This design was run with modified .lib files in place of the original ASAP7 PDK's. Gate delays, capacitances and power were changed (see the excerpt below), so these are not the results of the original ASAP7. The PDK's .lef, .gds and wire RC files are unchanged.

File: config.mk
export PLATFORM = asap7
export DESIGN_NAME = program_counter_stack
export DESIGN_NICKNAME = d
export VERILOG_FILES = /design/src/rtl/program_counter_stack.sv
export SDC_FILE = /design/constraint.sdc
export NUM_CORES = 1
export LEC_CHECK = 0
export BC_NLDM_LIB_FILES = /design/modified/asap7sc7p5t_AO_RVT_FF_nldm_211120.lib /design/modified/asap7sc7p5t_INVBUF_RVT_FF_nldm_220122.lib /design/modified/asap7sc7p5t_OA_RVT_FF_nldm_211120.lib /design/modified/asap7sc7p5t_SIMPLE_RVT_FF_nldm_211120.lib /design/modified/asap7sc7p5t_SEQ_RVT_FF_nldm_220123.lib
export BUFFER_PORTS_ARGS = -buffer_cell BUFx2_ASAP7_75t_R
export CELL_PAD_IN_SITES_DETAIL_PLACEMENT = 1
export CELL_PAD_IN_SITES_GLOBAL_PLACEMENT = 2
export CORE_UTILIZATION = 44
export CORNER = BC
export CTS_CLUSTER_DIAMETER = 5
export CTS_CLUSTER_SIZE = 20
export DETAILED_ROUTE_END_ITERATION = 10
export PLACE_DENSITY_LB_ADDON = 0.25
export SLEW_MARGIN = 30
export SYNTH_ARGS = -nofsm -noshare
export SYNTH_HDL_FRONTEND = slang
export SYNTH_SLANG_ARGS = --single-unit
File: constraint.sdc
# times in ps, capacitances in fF
create_clock -name clock -period 948 [get_ports clock]
set_input_delay 189.6 -clock clock [delete_from_list [all_inputs] [get_ports clock]]
set_output_delay 189.6 -clock clock [all_outputs]
set_load 1 [all_outputs]
File: src/rtl/program_counter_stack.sv
// Program counter with a subroutine return-address stack and a sticky fault state.
// Latency: every PC/stack update lands on the clock edge after the request; all outputs are registered or register-decoded.
// Backpressure: none; enable=0 holds all state, and FAULT ignores everything except clear_fault.
//
// Ports:
//   clock, reset_n     rising-edge clock, asynchronous active-low reset
//   enable             operate this cycle (RUN only)
//   load_n             active-low jump: PC <= address
//   call               push PC+INCREMENT_STEP, then PC <= address
//   ret                pop the top entry into PC (wins over call)
//   clear_fault        clear the sticky flags and leave FAULT
//   address            jump/call target
//   data               current PC
//   stack_depth        number of valid return-address entries
//   stack_full/empty   decoded from stack_depth
//   overflow/underflow sticky: CALL while full / RET while empty
//   fault              high while in the FAULT state
//
// Build option: define PC_STACK_TRAP_EN to vector the PC to TRAP_VECTOR on a
// stack overflow/underflow (stack flushed, block stays in RUN) instead of
// freezing in FAULT.

module program_counter_stack #(
  parameter int unsigned                 ADDRESS_WIDTH  = 16,
  parameter int unsigned                 STACK_DEPTH    = 8,
  parameter int unsigned                 INCREMENT_STEP = 1,
  parameter logic [ADDRESS_WIDTH-1:0]    TRAP_VECTOR    = ADDRESS_WIDTH'(16'h00F0)
) (
  input  logic                               clock,
  input  logic                               reset_n,
  input  logic                               enable,
  input  logic                               load_n,
  input  logic                               call,
  input  logic                               ret,
  input  logic                               clear_fault,
  input  logic [ADDRESS_WIDTH-1:0]           address,
  output logic [ADDRESS_WIDTH-1:0]           data,
  output logic [$clog2(STACK_DEPTH+1)-1:0]   stack_depth,
  output logic                               stack_full,
  output logic                               stack_empty,
  output logic                               overflow,
  output logic                               underflow,
  output logic                               fault
);

  localparam int unsigned DEPTH_W = $clog2(STACK_DEPTH + 1);
  localparam int unsigned IDX_W   = $clog2(STACK_DEPTH);

`ifdef PC_STACK_TRAP_EN
  localparam bit TRAP_EN = 1'b1;
`else
  localparam bit TRAP_EN = 1'b0;
`endif

  typedef enum logic [0:0] {
    ST_RUN   = 1'b0,
    ST_FAULT = 1'b1
  } state_t;

  // Registered state
  state_t                   r_state;
  logic [ADDRESS_WIDTH-1:0] r_pc;
  logic [DEPTH_W-1:0]       r_depth;
  logic                     r_ovf;
  logic                     r_unf;
  logic [ADDRESS_WIDTH-1:0] r_stack [STACK_DEPTH];

  // Next-state values
  state_t                   w_state_nxt;
  logic [ADDRESS_WIDTH-1:0] w_pc_nxt;
  logic [DEPTH_W-1:0]       w_depth_nxt;
  logic                     w_ovf_nxt;
  logic                     w_unf_nxt;
  logic                     w_push;

  // Helper decodes
  logic [ADDRESS_WIDTH-1:0] w_pc_inc;
  logic [IDX_W-1:0]         w_top_idx;
  logic [IDX_W-1:0]         w_push_idx;
  logic                     w_is_full;
  logic                     w_is_empty;

  // Natural truncation gives the modulo-2^ADDRESS_WIDTH wrap with no flag.
  assign w_pc_inc   = r_pc + ADDRESS_WIDTH'(INCREMENT_STEP);
  // The top entry sits at depth-1; only read when depth>0.
  assign w_top_idx  = IDX_W'(r_depth - DEPTH_W'(1));
  // The next free slot is at depth; only written when depth<STACK_DEPTH.
  assign w_push_idx = IDX_W'(r_depth);
  assign w_is_full  = (r_depth == DEPTH_W'(STACK_DEPTH));
  assign w_is_empty = (r_depth == '0);

  // State register
  always_ff @(posedge clock or negedge reset_n) begin
    if (!reset_n) begin
      r_state <= ST_RUN;
    end else begin
      r_state <= w_state_nxt;
    end
  end

  // Next-state and datapath decisions
  always_comb begin
    w_state_nxt = r_state;
    w_pc_nxt    = r_pc;
    w_depth_nxt = r_depth;
    w_ovf_nxt   = r_ovf;
    w_unf_nxt   = r_unf;
    w_push      = 1'b0;

    unique case (r_state)
      ST_RUN: begin
        // Clearing is evaluated first so a fault raised in the same cycle
        // still leaves its sticky flag set.
        if (clear_fault) begin
          w_ovf_nxt = 1'b0;
          w_unf_nxt = 1'b0;
        end

        if (enable) begin
          if (ret) begin
            // ret outranks call; a simultaneous call is silently dropped.
            if (!w_is_empty) begin
              w_pc_nxt    = r_stack[w_top_idx];
              w_depth_nxt = r_depth - DEPTH_W'(1);
            end else begin
              w_unf_nxt = 1'b1;
              if (TRAP_EN) begin
                w_pc_nxt    = TRAP_VECTOR;
                w_depth_nxt = '0;
              end else begin
                w_state_nxt = ST_FAULT;
              end
            end
          end else if (call) begin
            if (!w_is_full) begin
              w_push      = 1'b1;
              w_pc_nxt    = address;
              w_depth_nxt = r_depth + DEPTH_W'(1);
            end else begin
              w_ovf_nxt = 1'b1;
              if (TRAP_EN) begin
                w_pc_nxt    = TRAP_VECTOR;
                w_depth_nxt = '0;
              end else begin
                w_state_nxt = ST_FAULT;
              end
            end
          end else if (!load_n) begin
            w_pc_nxt = address;
          end else begin
            w_pc_nxt = w_pc_inc;
          end
        end
      end

      ST_FAULT: begin
        // PC and stack stay frozen; only clear_fault is honoured.
        if (clear_fault) begin
          w_ovf_nxt   = 1'b0;
          w_unf_nxt   = 1'b0;
          w_state_nxt = ST_RUN;
        end
      end

      default: begin
        w_state_nxt = ST_RUN;
      end
    endcase
  end

  // PC, depth and sticky flags
  always_ff @(posedge clock or negedge reset_n) begin
    if (!reset_n) begin
      r_pc    <= '0;
      r_depth <= '0;
      r_ovf   <= 1'b0;
      r_unf   <= 1'b0;
    end else begin
      r_pc    <= w_pc_nxt;
      r_depth <= w_depth_nxt;
      r_ovf   <= w_ovf_nxt;
      r_unf   <= w_unf_nxt;
    end
  end

  // Return-address storage. Contents are don't-care after reset: depth is
  // cleared, so nothing written under reset can ever be popped.
  always_ff @(posedge clock) begin
    if (w_push) begin
      r_stack[w_push_idx] <= w_pc_inc;
    end
  end

  // Outputs straight from registers or simple register decodes
  assign data        = r_pc;
  assign stack_depth = r_depth;
  assign stack_full  = w_is_full;
  assign stack_empty = w_is_empty;
  assign overflow    = r_ovf;
  assign underflow   = r_unf;
  assign fault       = (r_state == ST_FAULT);

endmodule

File: asap7_excerpts/config.mk
# Excerpt of asap7/config.mk
# A value set with ?= is a default, which the design's own settings replace.
export DONT_USE_CELLS          = *x1p*_ASAP7* *xp*_ASAP7*
export DONT_USE_CELLS          += SDF* ICG*
export IO_PLACER_H             ?= M4
export IO_PLACER_V             ?= M5
export MIN_ROUTING_LAYER       ?= M2
export MIN_CLK_ROUTING_LAYER   ?= M4
export MAX_ROUTING_LAYER       ?= M7
File: asap7_excerpts/tech.lef
# Excerpt of asap7/lef/asap7_tech_1x_201209.lef
LAYER M1
  TYPE ROUTING ;
  DIRECTION VERTICAL ;
  PITCH 0.036 ;
  WIDTH 0.018 ;
END M1
LAYER M2
  TYPE ROUTING ;
  DIRECTION HORIZONTAL ;
  WIDTH 0.018 ;
  PITCH 0.045 0.036 ;
END M2
LAYER M3
  TYPE ROUTING ;
  DIRECTION VERTICAL ;
  PITCH 0.036 ;
  WIDTH 0.018 ;
END M3
LAYER M4
  TYPE ROUTING ;
  DIRECTION HORIZONTAL ;
  PITCH 0.048 ;
  WIDTH 0.024 ;
END M4
LAYER M5
  TYPE ROUTING ;
  DIRECTION VERTICAL ;
  PITCH 0.048 ;
  WIDTH 0.024 ;
END M5
LAYER M6
  TYPE ROUTING ;
  DIRECTION HORIZONTAL ;
  PITCH 0.064 ;
  WIDTH 0.032 ;
END M6
LAYER M7
  TYPE ROUTING ;
  DIRECTION VERTICAL ;
  PITCH 0.064 ;
  WIDTH 0.032 ;
  TYPE ROUTING ;
  DIRECTION VERTICAL ;
END M7
# Excerpt of asap7/lef/asap7sc7p5t_28_R_1x_220121a.lef
SITE asap7sc7p5t
  CLASS CORE ;
  SIZE 0.054 BY 0.270 ;
END asap7sc7p5t
File: asap7_excerpts/setRC.tcl
# Excerpt of asap7/setRC.tcl
# kohm/um and fF/um, for estimates until the routed wires are extracted.
set_layer_rc -layer M2 -resistance 4.62311E-02 -capacitance 1.84542E-01
set_layer_rc -layer M3 -resistance 3.63251E-02 -capacitance 1.53955E-01
set_layer_rc -layer M4 -resistance 2.03083E-02 -capacitance 1.89434E-01
set_layer_rc -layer M5 -resistance 1.93005E-02 -capacitance 1.71593E-01
set_layer_rc -layer M6 -resistance 1.18619E-02 -capacitance 1.76146E-01
set_layer_rc -layer M7 -resistance 1.25311E-02 -capacitance 1.47030E-01
set_wire_rc -signal -resistance 3.23151E-02 -capacitance 1.73323E-01
set_wire_rc -clock -resistance 5.13971E-02 -capacitance 1.44549E-01
File: asap7_excerpts/modified/cells.lib
/* modified .lib: these are not the original PDK's values */
/* An excerpt, not the whole library; the values are the modified ones that the flow read. Cells:
   for some kinds of gate, the type with the most instances after synthesis. Some cells of the worst
   setup path after layout are included. Some of that path's arcs have their delay table, with only
   the index points near the path's slews and loads. The other tables are samples, cut to their
   first index points. Units and nominal conditions, the same in each file, are given once. Other
   cells, attributes and tables are omitted. */
/* /design/modified/asap7sc7p5t_AO_RVT_FF_nldm_211120.lib (modified) */
library (asap7sc7p5t_AO_RVT_FF_nldm_211120) {
  delay_model : table_lookup;
  capacitive_load_unit (1,ff);
  leakage_power_unit : "1pW";
  time_unit : "1ps";
  voltage_unit : "1V";
  input_threshold_pct_fall : 50;
  input_threshold_pct_rise : 50;
  nom_voltage : 0.77;
  output_threshold_pct_fall : 50;
  output_threshold_pct_rise : 50;
  slew_lower_threshold_pct_fall : 10;
  slew_lower_threshold_pct_rise : 10;
  slew_upper_threshold_pct_fall : 90;
  slew_upper_threshold_pct_rise : 90;
  lu_table_template (delay_template_7x7_x1) {
    variable_1 : input_net_transition;
    variable_2 : total_output_net_capacitance;
  }
  cell (AO21x1_ASAP7_75t_R) {
    area : 0.08748;
    leakage_power () {
      value : 76.274;
    }
    pin (Y) {
      direction : output;
      function : "(A1 * A2) + (B)";
      timing () {
        related_pin : "A1";
        timing_sense : positive_unate;
        timing_type : combinational;
        cell_rise (delay_template_7x7_x1) {
          index_1 ("5, 10, 20");
          index_2 ("0.72, 1.44");
          values ( \
            "21.7807, 25.7988", \
            "23.3316, 27.3562", \
            "25.8993, 29.9976" \
          );
        }
      }
    }
    pin (A1) {
      direction : input;
      capacitance : 0.830811;
    }
    pin (A2) {
      direction : input;
      capacitance : 0.849792;
    }
    pin (B) {
      direction : input;
      capacitance : 0.85018;
    }
  }
}
/* /design/modified/asap7sc7p5t_INVBUF_RVT_FF_nldm_220122.lib (modified) */
library (asap7sc7p5t_INVBUF_RVT_FF_nldm_211120) {
  lu_table_template (delay_template_7x7_x1) {
    variable_1 : input_net_transition;
    variable_2 : total_output_net_capacitance;
  }
  cell (BUFx2_ASAP7_75t_R) {
    area : 0.0729;
    leakage_power () {
      value : 45.2289;
    }
    pin (Y) {
      direction : output;
      function : "A";
      timing () {
        related_pin : "A";
        timing_sense : positive_unate;
        timing_type : combinational;
        cell_fall (delay_template_7x7_x1) {
          index_1 ("20, 40");
          index_2 ("1.44, 2.88");
          values ( \
            "21.064, 23.6401", \
            "26.5792, 29.3054" \
          );
        }
      }
    }
    pin (A) {
      direction : input;
      capacitance : 0.802088;
    }
  }
  cell (BUFx3_ASAP7_75t_R) {
    area : 0.08748;
    pin (Y) {
      direction : output;
      function : "A";
      timing () {
        related_pin : "A";
        timing_sense : positive_unate;
        timing_type : combinational;
        cell_fall (delay_template_7x7_x1) {
          index_1 ("80, 160");
          index_2 ("2.88, 5.76, 11.52");
          values ( \
            "34.5663, 38.0422, 43.868", \
            "45.0604, 48.8902, 55.0357" \
          );
        }
      }
    }
    pin (A) {
      direction : input;
      capacitance : 0.963983;
    }
  }
  cell (INVx1_ASAP7_75t_R) {
    area : 0.04374;
    leakage_power () {
      value : 19.5697;
    }
    pin (Y) {
      direction : output;
      function : "!A";
      timing () {
        related_pin : "A";
        timing_sense : negative_unate;
        timing_type : combinational;
        cell_fall (delay_template_7x7_x1) {
          index_1 ("160, 320");
          index_2 ("11.52, 23.04");
          values ( \
            "70.8272, 106.744", \
            "92.3642, 139.862" \
          );
        }
      }
    }
    pin (A) {
      direction : input;
      capacitance : 0.813622;
    }
  }
}
/* /design/modified/asap7sc7p5t_OA_RVT_FF_nldm_211120.lib (modified) */
library (asap7sc7p5t_OA_RVT_FF_nldm_211120) {
  lu_table_template (delay_template_7x7_x1) {
    variable_1 : input_net_transition;
    variable_2 : total_output_net_capacitance;
  }
  power_lut_template (power_template_7x7_x1) {
    variable_1 : input_transition_time;
    variable_2 : total_output_net_capacitance;
  }
  cell (OA21x2_ASAP7_75t_R) {
    area : 0.10206;
    leakage_power () {
      value : 75.7715;
    }
    pin (Y) {
      direction : output;
      function : "(A1 * B) + (A2 * B)";
      timing () {
        related_pin : "A1";
        timing_sense : positive_unate;
        timing_type : combinational;
        cell_rise (delay_template_7x7_x1) {
          index_1 ("5, 10, 20");
          index_2 ("1.44, 2.88");
          values ( \
            "15.7801, 18.3333", \
            "17.2546, 19.8084", \
            "20.0816, 22.6091" \
          );
        }
      }
      internal_power () {
        related_pin : "B";
        when : "(!A1 * A2)";
        rise_power (power_template_7x7_x1) {
          index_1 ("5, 10, 20");
          index_2 ("1.44, 2.88, 5.76");
          values ( \
            "0.19899, 0.208199, 0.218461", \
            "0.193583, 0.202181, 0.212988", \
            "0.189224, 0.195377, 0.199166" \
          );
        }
      }
    }
    pin (A1) {
      direction : input;
      capacitance : 0.587439;
    }
    pin (A2) {
      direction : input;
      capacitance : 0.616065;
    }
    pin (B) {
      direction : input;
      capacitance : 0.604505;
    }
  }
}
/* /design/modified/asap7sc7p5t_SIMPLE_RVT_FF_nldm_211120.lib (modified) */
library (asap7sc7p5t_SIMPLE_RVT_FF_nldm_250407) {
  lu_table_template (delay_template_7x7) {
    variable_1 : input_net_transition;
    variable_2 : total_output_net_capacitance;
  }
  power_lut_template (power_template_7x7) {
    variable_1 : input_transition_time;
    variable_2 : total_output_net_capacitance;
  }
  cell (AND2x2_ASAP7_75t_R) {
    area : 0.08748;
    cell_leakage_power : 78.595;
    leakage_power () {
      value : 78.595;
    }
    pin (Y) {
      direction : output;
      function : "(A * B)";
      timing () {
        related_pin : "A";
        timing_sense : positive_unate;
        timing_type : combinational;
        cell_rise (delay_template_7x7) {
          index_1 ("5, 10");
          index_2 ("1.44, 2.88, 5.76");
          values ( \
            "14.8064, 17.3417, 21.7151", \
            "15.7947, 18.3276, 22.6952" \
          );
        }
      }
    }
    pin (A) {
      direction : input;
      capacitance : 0.701253;
    }
    pin (B) {
      direction : input;
      capacitance : 0.715494;
    }
  }
  cell (NAND2x1_ASAP7_75t_R) {
    area : 0.08748;
    cell_leakage_power : 46.7346;
    leakage_power () {
      value : 46.7346;
    }
    pin (Y) {
      direction : output;
      function : "(!A) + (!B)";
      timing () {
        related_pin : "A";
        timing_sense : negative_unate;
        timing_type : combinational;
        cell_rise (delay_template_7x7) {
          index_1 ("5, 10, 20");
          index_2 ("0.72, 1.44, 2.88");
          values ( \
            "9.38348, 11.8062, 16.5157", \
            "11.3667, 13.8039, 18.5454", \
            "14.8761, 17.776, 22.7044" \
          );
        }
      }
      internal_power () {
        related_pin : "B";
        rise_power (power_template_7x7) {
          index_1 ("5, 10, 20");
          index_2 ("0.72, 1.44");
          values ( \
            "0.264172, 0.288825", \
            "0.24094, 0.26233", \
            "0.232727, 0.245523" \
          );
        }
      }
    }
    pin (A) {
      direction : input;
      capacitance : 1.39188;
    }
    pin (B) {
      direction : input;
      capacitance : 1.39391;
    }
  }
  cell (NOR2x1_ASAP7_75t_R) {
    area : 0.08748;
    cell_leakage_power : 42.2031;
    leakage_power () {
      value : 42.2031;
    }
    pin (Y) {
      direction : output;
      function : "(!A * !B)";
      timing () {
        related_pin : "A";
        timing_sense : negative_unate;
        timing_type : combinational;
        cell_rise (delay_template_7x7) {
          index_1 ("5, 10, 20");
          index_2 ("0.72, 1.44, 2.88");
          values ( \
            "10.7085, 13.6899, 19.5212", \
            "12.632, 15.7086, 21.569", \
            "15.1101, 18.7782, 25.2901" \
          );
        }
      }
    }
    pin (A) {
      direction : input;
      capacitance : 1.48164;
    }
    pin (B) {
      direction : input;
      capacitance : 1.5017;
    }
  }
  cell (OR3x1_ASAP7_75t_R) {
    area : 0.08748;
    cell_leakage_power : 61.1576;
    leakage_power () {
      value : 61.1576;
    }
    pin (Y) {
      direction : output;
      function : "(A) + (B) + (C)";
      timing () {
        related_pin : "A";
        timing_sense : positive_unate;
        timing_type : combinational;
        cell_rise (delay_template_7x7) {
          index_1 ("5, 10, 20");
          index_2 ("0.72, 1.44, 2.88");
          values ( \
            "17.1751, 20.7537, 27.4612", \
            "19.5946, 23.1777, 29.8981", \
            "22.8994, 26.5341, 33.3465" \
          );
        }
      }
    }
    pin (A) {
      direction : input;
      capacitance : 0.764823;
    }
    pin (B) {
      direction : input;
      capacitance : 0.717429;
    }
    pin (C) {
      direction : input;
      capacitance : 0.756134;
    }
  }
  cell (TIEHIx1_ASAP7_75t_R) {
    area : 0.04374;
    cell_leakage_power : 0.596744;
    leakage_power () {
      value : 0.596744;
    }
    pin (H) {
      direction : output;
      function : "1";
    }
  }
  cell (XNOR2x2_ASAP7_75t_R) {
    area : 0.16038;
    cell_leakage_power : 149.734;
    leakage_power () {
      value : 149.734;
    }
    pin (Y) {
      direction : output;
      function : "(A * B) + (!A * !B)";
      timing () {
        related_pin : "A";
        timing_sense : non_unate;
        timing_type : combinational;
        cell_rise (delay_template_7x7) {
          index_1 ("5, 10, 20");
          index_2 ("1.44, 2.88, 5.76");
          values ( \
            "26.1265, 28.9834, 34.1126", \
            "27.5823, 30.446, 35.5701", \
            "30.1303, 32.9903, 38.1276" \
          );
        }
      }
    }
    pin (A) {
      direction : input;
      capacitance : 1.3528;
    }
    pin (B) {
      direction : input;
      capacitance : 1.26792;
    }
  }
}
/* /design/modified/asap7sc7p5t_SEQ_RVT_FF_nldm_220123.lib (modified) */
library (asap7sc7p5t_SEQ_RVT_FF_nldm_220123) {
  lu_table_template (delay_template_7x7) {
    variable_1 : input_net_transition;
    variable_2 : total_output_net_capacitance;
  }
  power_lut_template (passive_power_template_7x1) {
    variable_1 : input_transition_time;
  }
  cell (DFFASRHQNx1_ASAP7_75t_R) {
    area : 0.37908;
    pin (QN) {
      direction : output;
      function : "IQN";
      timing () {
        related_pin : "CLK";
        timing_sense : non_unate;
        timing_type : rising_edge;
        cell_rise (delay_template_7x7) {
          index_1 ("10, 20");
          index_2 ("5.76, 11.52, 23.04");
          values ( \
            "99.4913, 128.036, 181.178", \
            "104.181, 132.715, 185.857" \
          );
        }
      }
    }
    pin (CLK) {
      direction : input;
      capacitance : 0.593719;
    }
    pin (D) {
      direction : input;
      capacitance : 0.735646;
    }
    pin (RESETN) {
      direction : input;
      capacitance : 0.947433;
    }
    pin (SETN) {
      direction : input;
      capacitance : 1.37406;
    }
    ff (IQN,IQNN) {
      clear : "!SETN";
      clocked_on : "CLK";
      next_state : "!D";
      preset : "!RESETN";
    }
  }
  cell (DFFHQNx1_ASAP7_75t_R) {
    area : 0.2916;
    leakage_power () {
      value : 88.9118;
    }
    pin (QN) {
      direction : output;
      function : "IQN";
    }
    pin (CLK) {
      direction : input;
      capacitance : 0.615972;
      internal_power () {
        when : "(!D * !QN)";
        fall_power (passive_power_template_7x1) {
          index_1 ("5, 10");
          values ( \
            "0.788333, 0.78197" \
          );
        }
      }
    }
    pin (D) {
      direction : input;
      capacitance : 0.733193;
    }
    ff (IQN,IQNN) {
      clocked_on : "CLK";
      next_state : "!D";
    }
  }
}
Results with the modified .lib:
=== Word-level counts from Yosys, hierarchy flattened ===
Memories as Yosys holds them, arrays and structs flattened.
Cells that the tools add are included.
W data, S select, Z words.

* Bits in writable memories: 128
* Output and inout bits: 25
* Bits of input ports: 23
* Bits in registers: 23
* Word-level logic and storage cells: 52
* Memories kept: 1

* Reductions and logical operators: 4
* Bitwise logic cells: 1
* Add/sub/neg operators: 3
* Equality and inequality tests: 4
* Muxes and demuxes: 34

{| class="wikitable"
|+ Memories
! name !! words !! width !! read ports !! clocked after Yosys merged registers in !! write ports !! line !! source
|-
| r_stack || 8 || 16 || 1 || 0 || 1 || 66 || <nowiki>logic [ADDRESS_WIDTH-1:0] r_stack [STACK_DEPTH];</nowiki>
|}

{| class="wikitable"
|+ Operators with widths
! kind !! count
|-
| $mux W16 || 5
|-
| $mux W1 || 22
|-
| $add A16 B1 Y16 const B || 1
|-
| $mux W4 || 4
|-
| $pmux W1 S2 || 3
|-
| $reduce_and A5 Y1 || 1
|-
| $add A4 B1 Y4 const B || 1
|-
| $eq A4 B4 Y1 const B || 1
|-
| $logic_not A4 Y1 || 1
|-
| $ne A2 B2 Y1 const B || 2
|-
| $reduce_and A4 Y1 || 1
|-
| $sub A4 B1 Y4 const B || 1
|-
| $ne A3 B3 Y1 const B || 1
|-
| $reduce_bool A2 Y1 || 1
|-
| $not A1 Y1 || 1
|}

=== Logic depth before layout (Yosys ltp) ===
* Depth in word-level cells: 8
* Gate-level depth with buffers: 8
* Gate-level depth less buffers: 5

=== Worst setup path after synthesis ===
No wires, ideal clock.

* Path type: input port to flip-flop
* Start: in enable
* End: mem r_stack[7][1]
* Data required time: 921.8 ps
* Path buffers: 2
* Library setup time: 26.2 ps
* Path slack: 508.9 ps
* Arrival: 412.9 ps
* Cell stages on the path: 7
* Path through: NAND2x1 OR4x1 OR3x1 BUFx2 BUFx2 NAND2x1 OA21x2

* Word-level cells in the longest chain between the ends: 4

{| class="wikitable"
|+ Ends and longest elaborated chain
! what !! line !! source
|-
| from (decl) || 31 || <nowiki>input logic enable,</nowiki>
|-
| $mux W1 || 119 || <nowiki>if (enable) begin</nowiki>
|-
| $mux W1 || 110 || <nowiki>unique case (r_state)</nowiki>
|-
| $mux W1 || 189 || <nowiki>if (w_push) begin</nowiki>
|-
| $mux W1 (not written as such) || 190 || <nowiki>r_stack[w_push_idx] <= w_pc_inc;</nowiki>
|-
| to (decl) || 66 ||
|}

Every way passes these cells.

=== Final worst setup path ===
* Start: reg r_depth[0] (netlist: stack_depth[0])
* End: out stack_depth[0]

{| class="wikitable"
|+ RTL lines
! what !! line !! source
|-
| from (decl) || 63 || <nowiki>logic [DEPTH_W-1:0] r_depth;</nowiki>
|-
| from (signal assigned) || 180 || <nowiki>r_depth <= w_depth_nxt;</nowiki>
|-
| to (decl) || 38 || <nowiki>output logic [$clog2(STACK_DEPTH+1)-1:0] stack_depth,</nowiki>
|}

No word-level cell between the ends.

=== Use of the excerpt's cells after synthesis ===
{| class="wikitable"
|+ Cells by type
! library cell !! count !! area of all instances (sq um)
|-
| NAND2x1 || 168 || 14.697
|-
| DFFHQNx1 || 128 || 37.325
|-
| OA21x2 || 114 || 11.635
|-
| INVx1 || 88 || 3.849
|-
| BUFx2 || 60 || 4.374
|-
| AO21x1 || 48 || 4.199
|-
| OR3x1 || 41 || 3.587
|-
| AND2x2 || 36 || 3.149
|-
| DFFASRHQNx1 || 23 || 8.719
|-
| XNOR2x2 || 17 || 2.726
|-
| BUFx3 || 4 || 0.350
|-
| NOR2x1 || 1 || 0.087
|-
| TIEHIx1 || 1 || 0.044
|-
| other types (24) || 150 || 17.904
|-
| total || 879 || 112.645
|}

=== Cell delays on the worst setup path of the routed design ===
Loads are pin plus wire capacitance. Wire resistance can move a delay away from a plain table lookup.

* Path type: flip-flop to output port
* Clock arrival at the launching flip-flop: 88.1 ps

{| class="wikitable"
|+ Arcs
! library cell !! timing arc !! edge in and out !! input wire delay (ps) !! input transition (ps) !! load (fF) !! cell delay (ps)
|-
| DFFASRHQNx1 || CLK -> QN || rise -> rise || 0.0 || 17.9 || 18.01 || 159.7
|-
| INVx1 || A -> Y || rise -> fall || 4.0 || 205.4 || 16.00 || 90.4
|-
| BUFx3 || A -> Y || fall -> fall || 4.3 || 131.0 || 11.01 || 49.4
|-
| BUFx2 || A -> Y || fall -> fall || 1.1 || 30.3 || 1.18 || 23.4
|}

* Arrival: 420.6 ps
* Data required time: 758.4 ps
* Path slack: 337.8 ps

Results with the modified .lib:
==> flow_metrics.py <==
metrics = {
    "floorplanning": {
        "fp.dieH_um": 18,
        "die_area_um2": 324.0,
        "io_pins": 48,
        "rows": 58,
        "core_area_um2": 249.5,
        "die_w_um": 18,
        "start_util_pct": 45.15,
    },
    "critical_path": {
        "critPathArrivalTime_ps": 421,
        "reg2reg_from": "stack_depth[0]$_DFFE_PN0P_",
        "r2r-end": "data[12]$_DFFE_PN0P_",
        "worst_setup_path_start_kind": "register",
        "rrSetupSlack_ps": 445,
        "r2r_cells": 5,
        "required_ps": 758,
        "cp-startpoint": "stack_depth[0]$_DFFE_PN0P_",
        "worstSetupPathType": "reg2out",
        "crit_path_end_kind": "output port",
        "crit_fanout": 20,
        "cp-endpoint": "stack_depth[0]",
    },
    "place": {
        "place_hpwl_um": 1761,
        "place_ws_ps": 407.3,
        "io_buffer_count": 47,
        "gp_congestion": 0.5397,
    },
    "sta": {
        "finalCriticalPeriod_ps": 610.2,
        "tns_ps": 0,
        "setup_viol": 0,
        "tightestPinTransition_ps": 205.6,
        "rsz0062_at_grt": "no",
        "period_share_pct": 64.36,
        "hold_slack_ps": 63.78,
        "setup_ws_ps": 337.8,
        "slew_headroom_pct": 35.76,
        "fin_skew_ps": 11.12,
        "final_hold_viol_count": 0,
        "slew_violations": 0,
        "fmax_mhz": 1639,
    },
    "outcome": {
        "status": "finished clean",
    },
    "grt": {
        "grt_pass1_vias": 7332,
        "grt_pass1_wl_um": 4040,
        "grtUsageTotal_pct": 9.972,
        "grt_max_degree": 101,
        "grt_overflow": 0,
    },
    "logic_synthesis": {
        "syn_avg_cell_area_um2": 0.1282,
        "netlist_instances": 879,
        "synth-async-reset-ratio_pct": 15.23,
        "synth_area_um2": 112.6,
        "synth.top_cell.area_share_pct": 33.13,
        "ys_ff_latch": 151,
        "synth-seq-area-share_pct": 40.87,
        "yosysMostFrequentCell": "NAND2x1",
        "synthTopCellsByCount": "NAND2x1 (168), DFFHQNx1 (128), OA21x2 (114)",
        "yosys_warnings": 1,
        "synth_top_cell_by_area": "DFFHQNx1",
        "synthTopCellsByArea": "DFFHQNx1 (33%), NAND2x1 (13%), OA21x2 (10%)",
        "synth_flop_cell": "DFFHQNx1",
        "synth_cell_type_count": 37,
    },
    "power_and_ir_drop": {
        "p_per_area_nw_per_um2": 12880,
        "vdd_drop_max_mv": 4.452,
        "p_total_uw": 1622,
        "p_leak_uw": 0.05292,
    },
    "final_layout": {
        "diodes": 0,
        "n_fill_cell": 1619,
        "nets": 943,
        "area_delta_synth_final_pct": 11.78,
        "fin_util_pct": 50.47,
        "drive_above_1_share_pct": 39.55,
    },
    "cts": {
        "clock-sinks": 151,
        "clk_latency_ps": 88,
        "postCtsSetupBuffers": 0,
        "cts-resized-gates": 0,
        "cts_made_buffers": 17,
        "cts_buffer_depth": 2,
        "cts_max_level": 4,
        "cts-root-buf": "BUFx4",
        "hold_buffers": 0,
        "path_clk_slew_ps": 18,
        "cts_tree": "built",
    },
    "routing": {
        "routedWlPerCell_um": 2.555,
        "firstDrtPassIters": 4,
        "drc": 0,
        "ant_nets": 0,
        "wirelength_um": 2680,
        "avgViaCountPerCell": 7.624,
        "vias": 7998,
        "drtIter0Drc": 99,
    },
    "min_path": {
        "hold_path.class": "reg2reg",
    },
    "run": {
        "max-cap-violations": 0,
    },
}
-- state kept, by name, indices dropped and copies added, names as in the netlist --
name         count
overflow         1
underflow        1
stack_depth      4
data            16
fault            1
r_stack        128
-- through the flow --
step | area (um^2) | std cells
5_1_grt | 125.9 | 1049
3_5_place_dp | 116.8 | 1009
3_3_place_gp | 116.2 | 1005
4_1_cts | 124.2 | 1041
6_report | 125.9 | 1049
2_1_floorplan | 113.6 | 901
-- how the worst min path moves through the flow --
stage / startpoint / endpoint / slack [ps] / cells after the start
6_report: underflow$_DFF_PN0_ / underflow$_DFF_PN0_ / 64 / 1
5_1_grt: underflow$_DFF_PN0_ / underflow$_DFF_PN0_ / 66 / 1
4_1_cts: underflow$_DFF_PN0_ / underflow$_DFF_PN0_ / 63 / 1
3_5_place_dp: underflow$_DFF_PN0_ / underflow$_DFF_PN0_ / 63 / 1
3_3_place_gp: underflow$_DFF_PN0_ / underflow$_DFF_PN0_ / 63 / 1
2_1_floorplan: underflow$_DFF_PN0_ / underflow$_DFF_PN0_ / 61 / 1
-- routing by layer --
layer / GRT usage (%) / wire length (um)
M6: 0 / 0
M7: 0 / 0
M3: 19.71 / 1271
M4: 2.260 / 218
M5: 1.536 / 32
M2: 25.08 / 1158
-- cells in the final DEF (no fill, tap or decap), types with 2 or more instances in the layout --
master / netlist / final
AO21x1: 48 / 48
XNOR2x2: 17 / 17
NAND3x1: 2 / 2
OA211x2: 69 / 69
OR2x2: 12 / 12
BUFx10: 0 / 16
DFFASRHQNx1: 23 / 23
NAND2x1: 168 / 168
OA22x2: 6 / 6
INVx1: 88 / 88
AO31x2: 5 / 5
INVx6: 0 / 3
BUFx6f: 0 / 11
OR3x1: 41 / 37
OR5x1: 3 / 3
CKINVDCx6p67: 0 / 2
AOI211x1: 2 / 2
OR3x2: 3 / 7
OR4x1: 9 / 9
DFFHQNx1: 128 / 128
OAI21x1: 7 / 7
OA21x2: 114 / 114
OR4x2: 2 / 2
AND3x1: 11 / 11
AOI221x1: 2 / 2
AND2x2: 36 / 36
BUFx3: 4 / 4
AOI21x1: 2 / 2
AO32x1: 3 / 3
BUFx24: 0 / 7
AND4x1: 4 / 4
TIEHIx1: 1 / 23
BUFx2: 60 / 48
-- kinds of logic after synthesis --
kind of cell / after synthesis / share of synthesized area (%)
buffers and inverters: 153 / 7.662
AND/OR/NAND/NOR: 294 / 23.36
AO/OA/AOI/OAI: 262 / 25.50
flip-flops: 151 / 40.87
other: 1 / 0.03883
XOR/XNOR: 18 / 2.563
-- worst max-delay path, stage by stage (launching register included) --
cell,delay (ps)
DFFASRHQNx1,160
INVx1,90
BUFx3,49
BUFx2,23
-- area by class of cell --
type / count / area (um^2) / share of cell area (%)
Clock buffer: 24 / 5.803 / 4.609
Timing Repair Buffer: 64 / 6.255 / 4.968
Multi-Input combinational cell: 574 / 57.98 / 46.05
Tie cell: 23 / 1.006 / 0.7990
Tap cell: 116 / 3.383 / 2.686
Clock inverter: 8 / 1.531 / 1.216
Sequential cell: 151 / 46.04 / 36.57
Inverter: 89 / 3.907 / 3.103
-- power breakdown --
group	leakage [uW]	internal, uW	switching, uW	total [uW]
sequential	0.0123	466	110	576
combinational	0.0372	369	348	717
clock	0.00340	197	132	328
total	0.0529	1030	590	1620
Power figures use the tool's default switching activity.
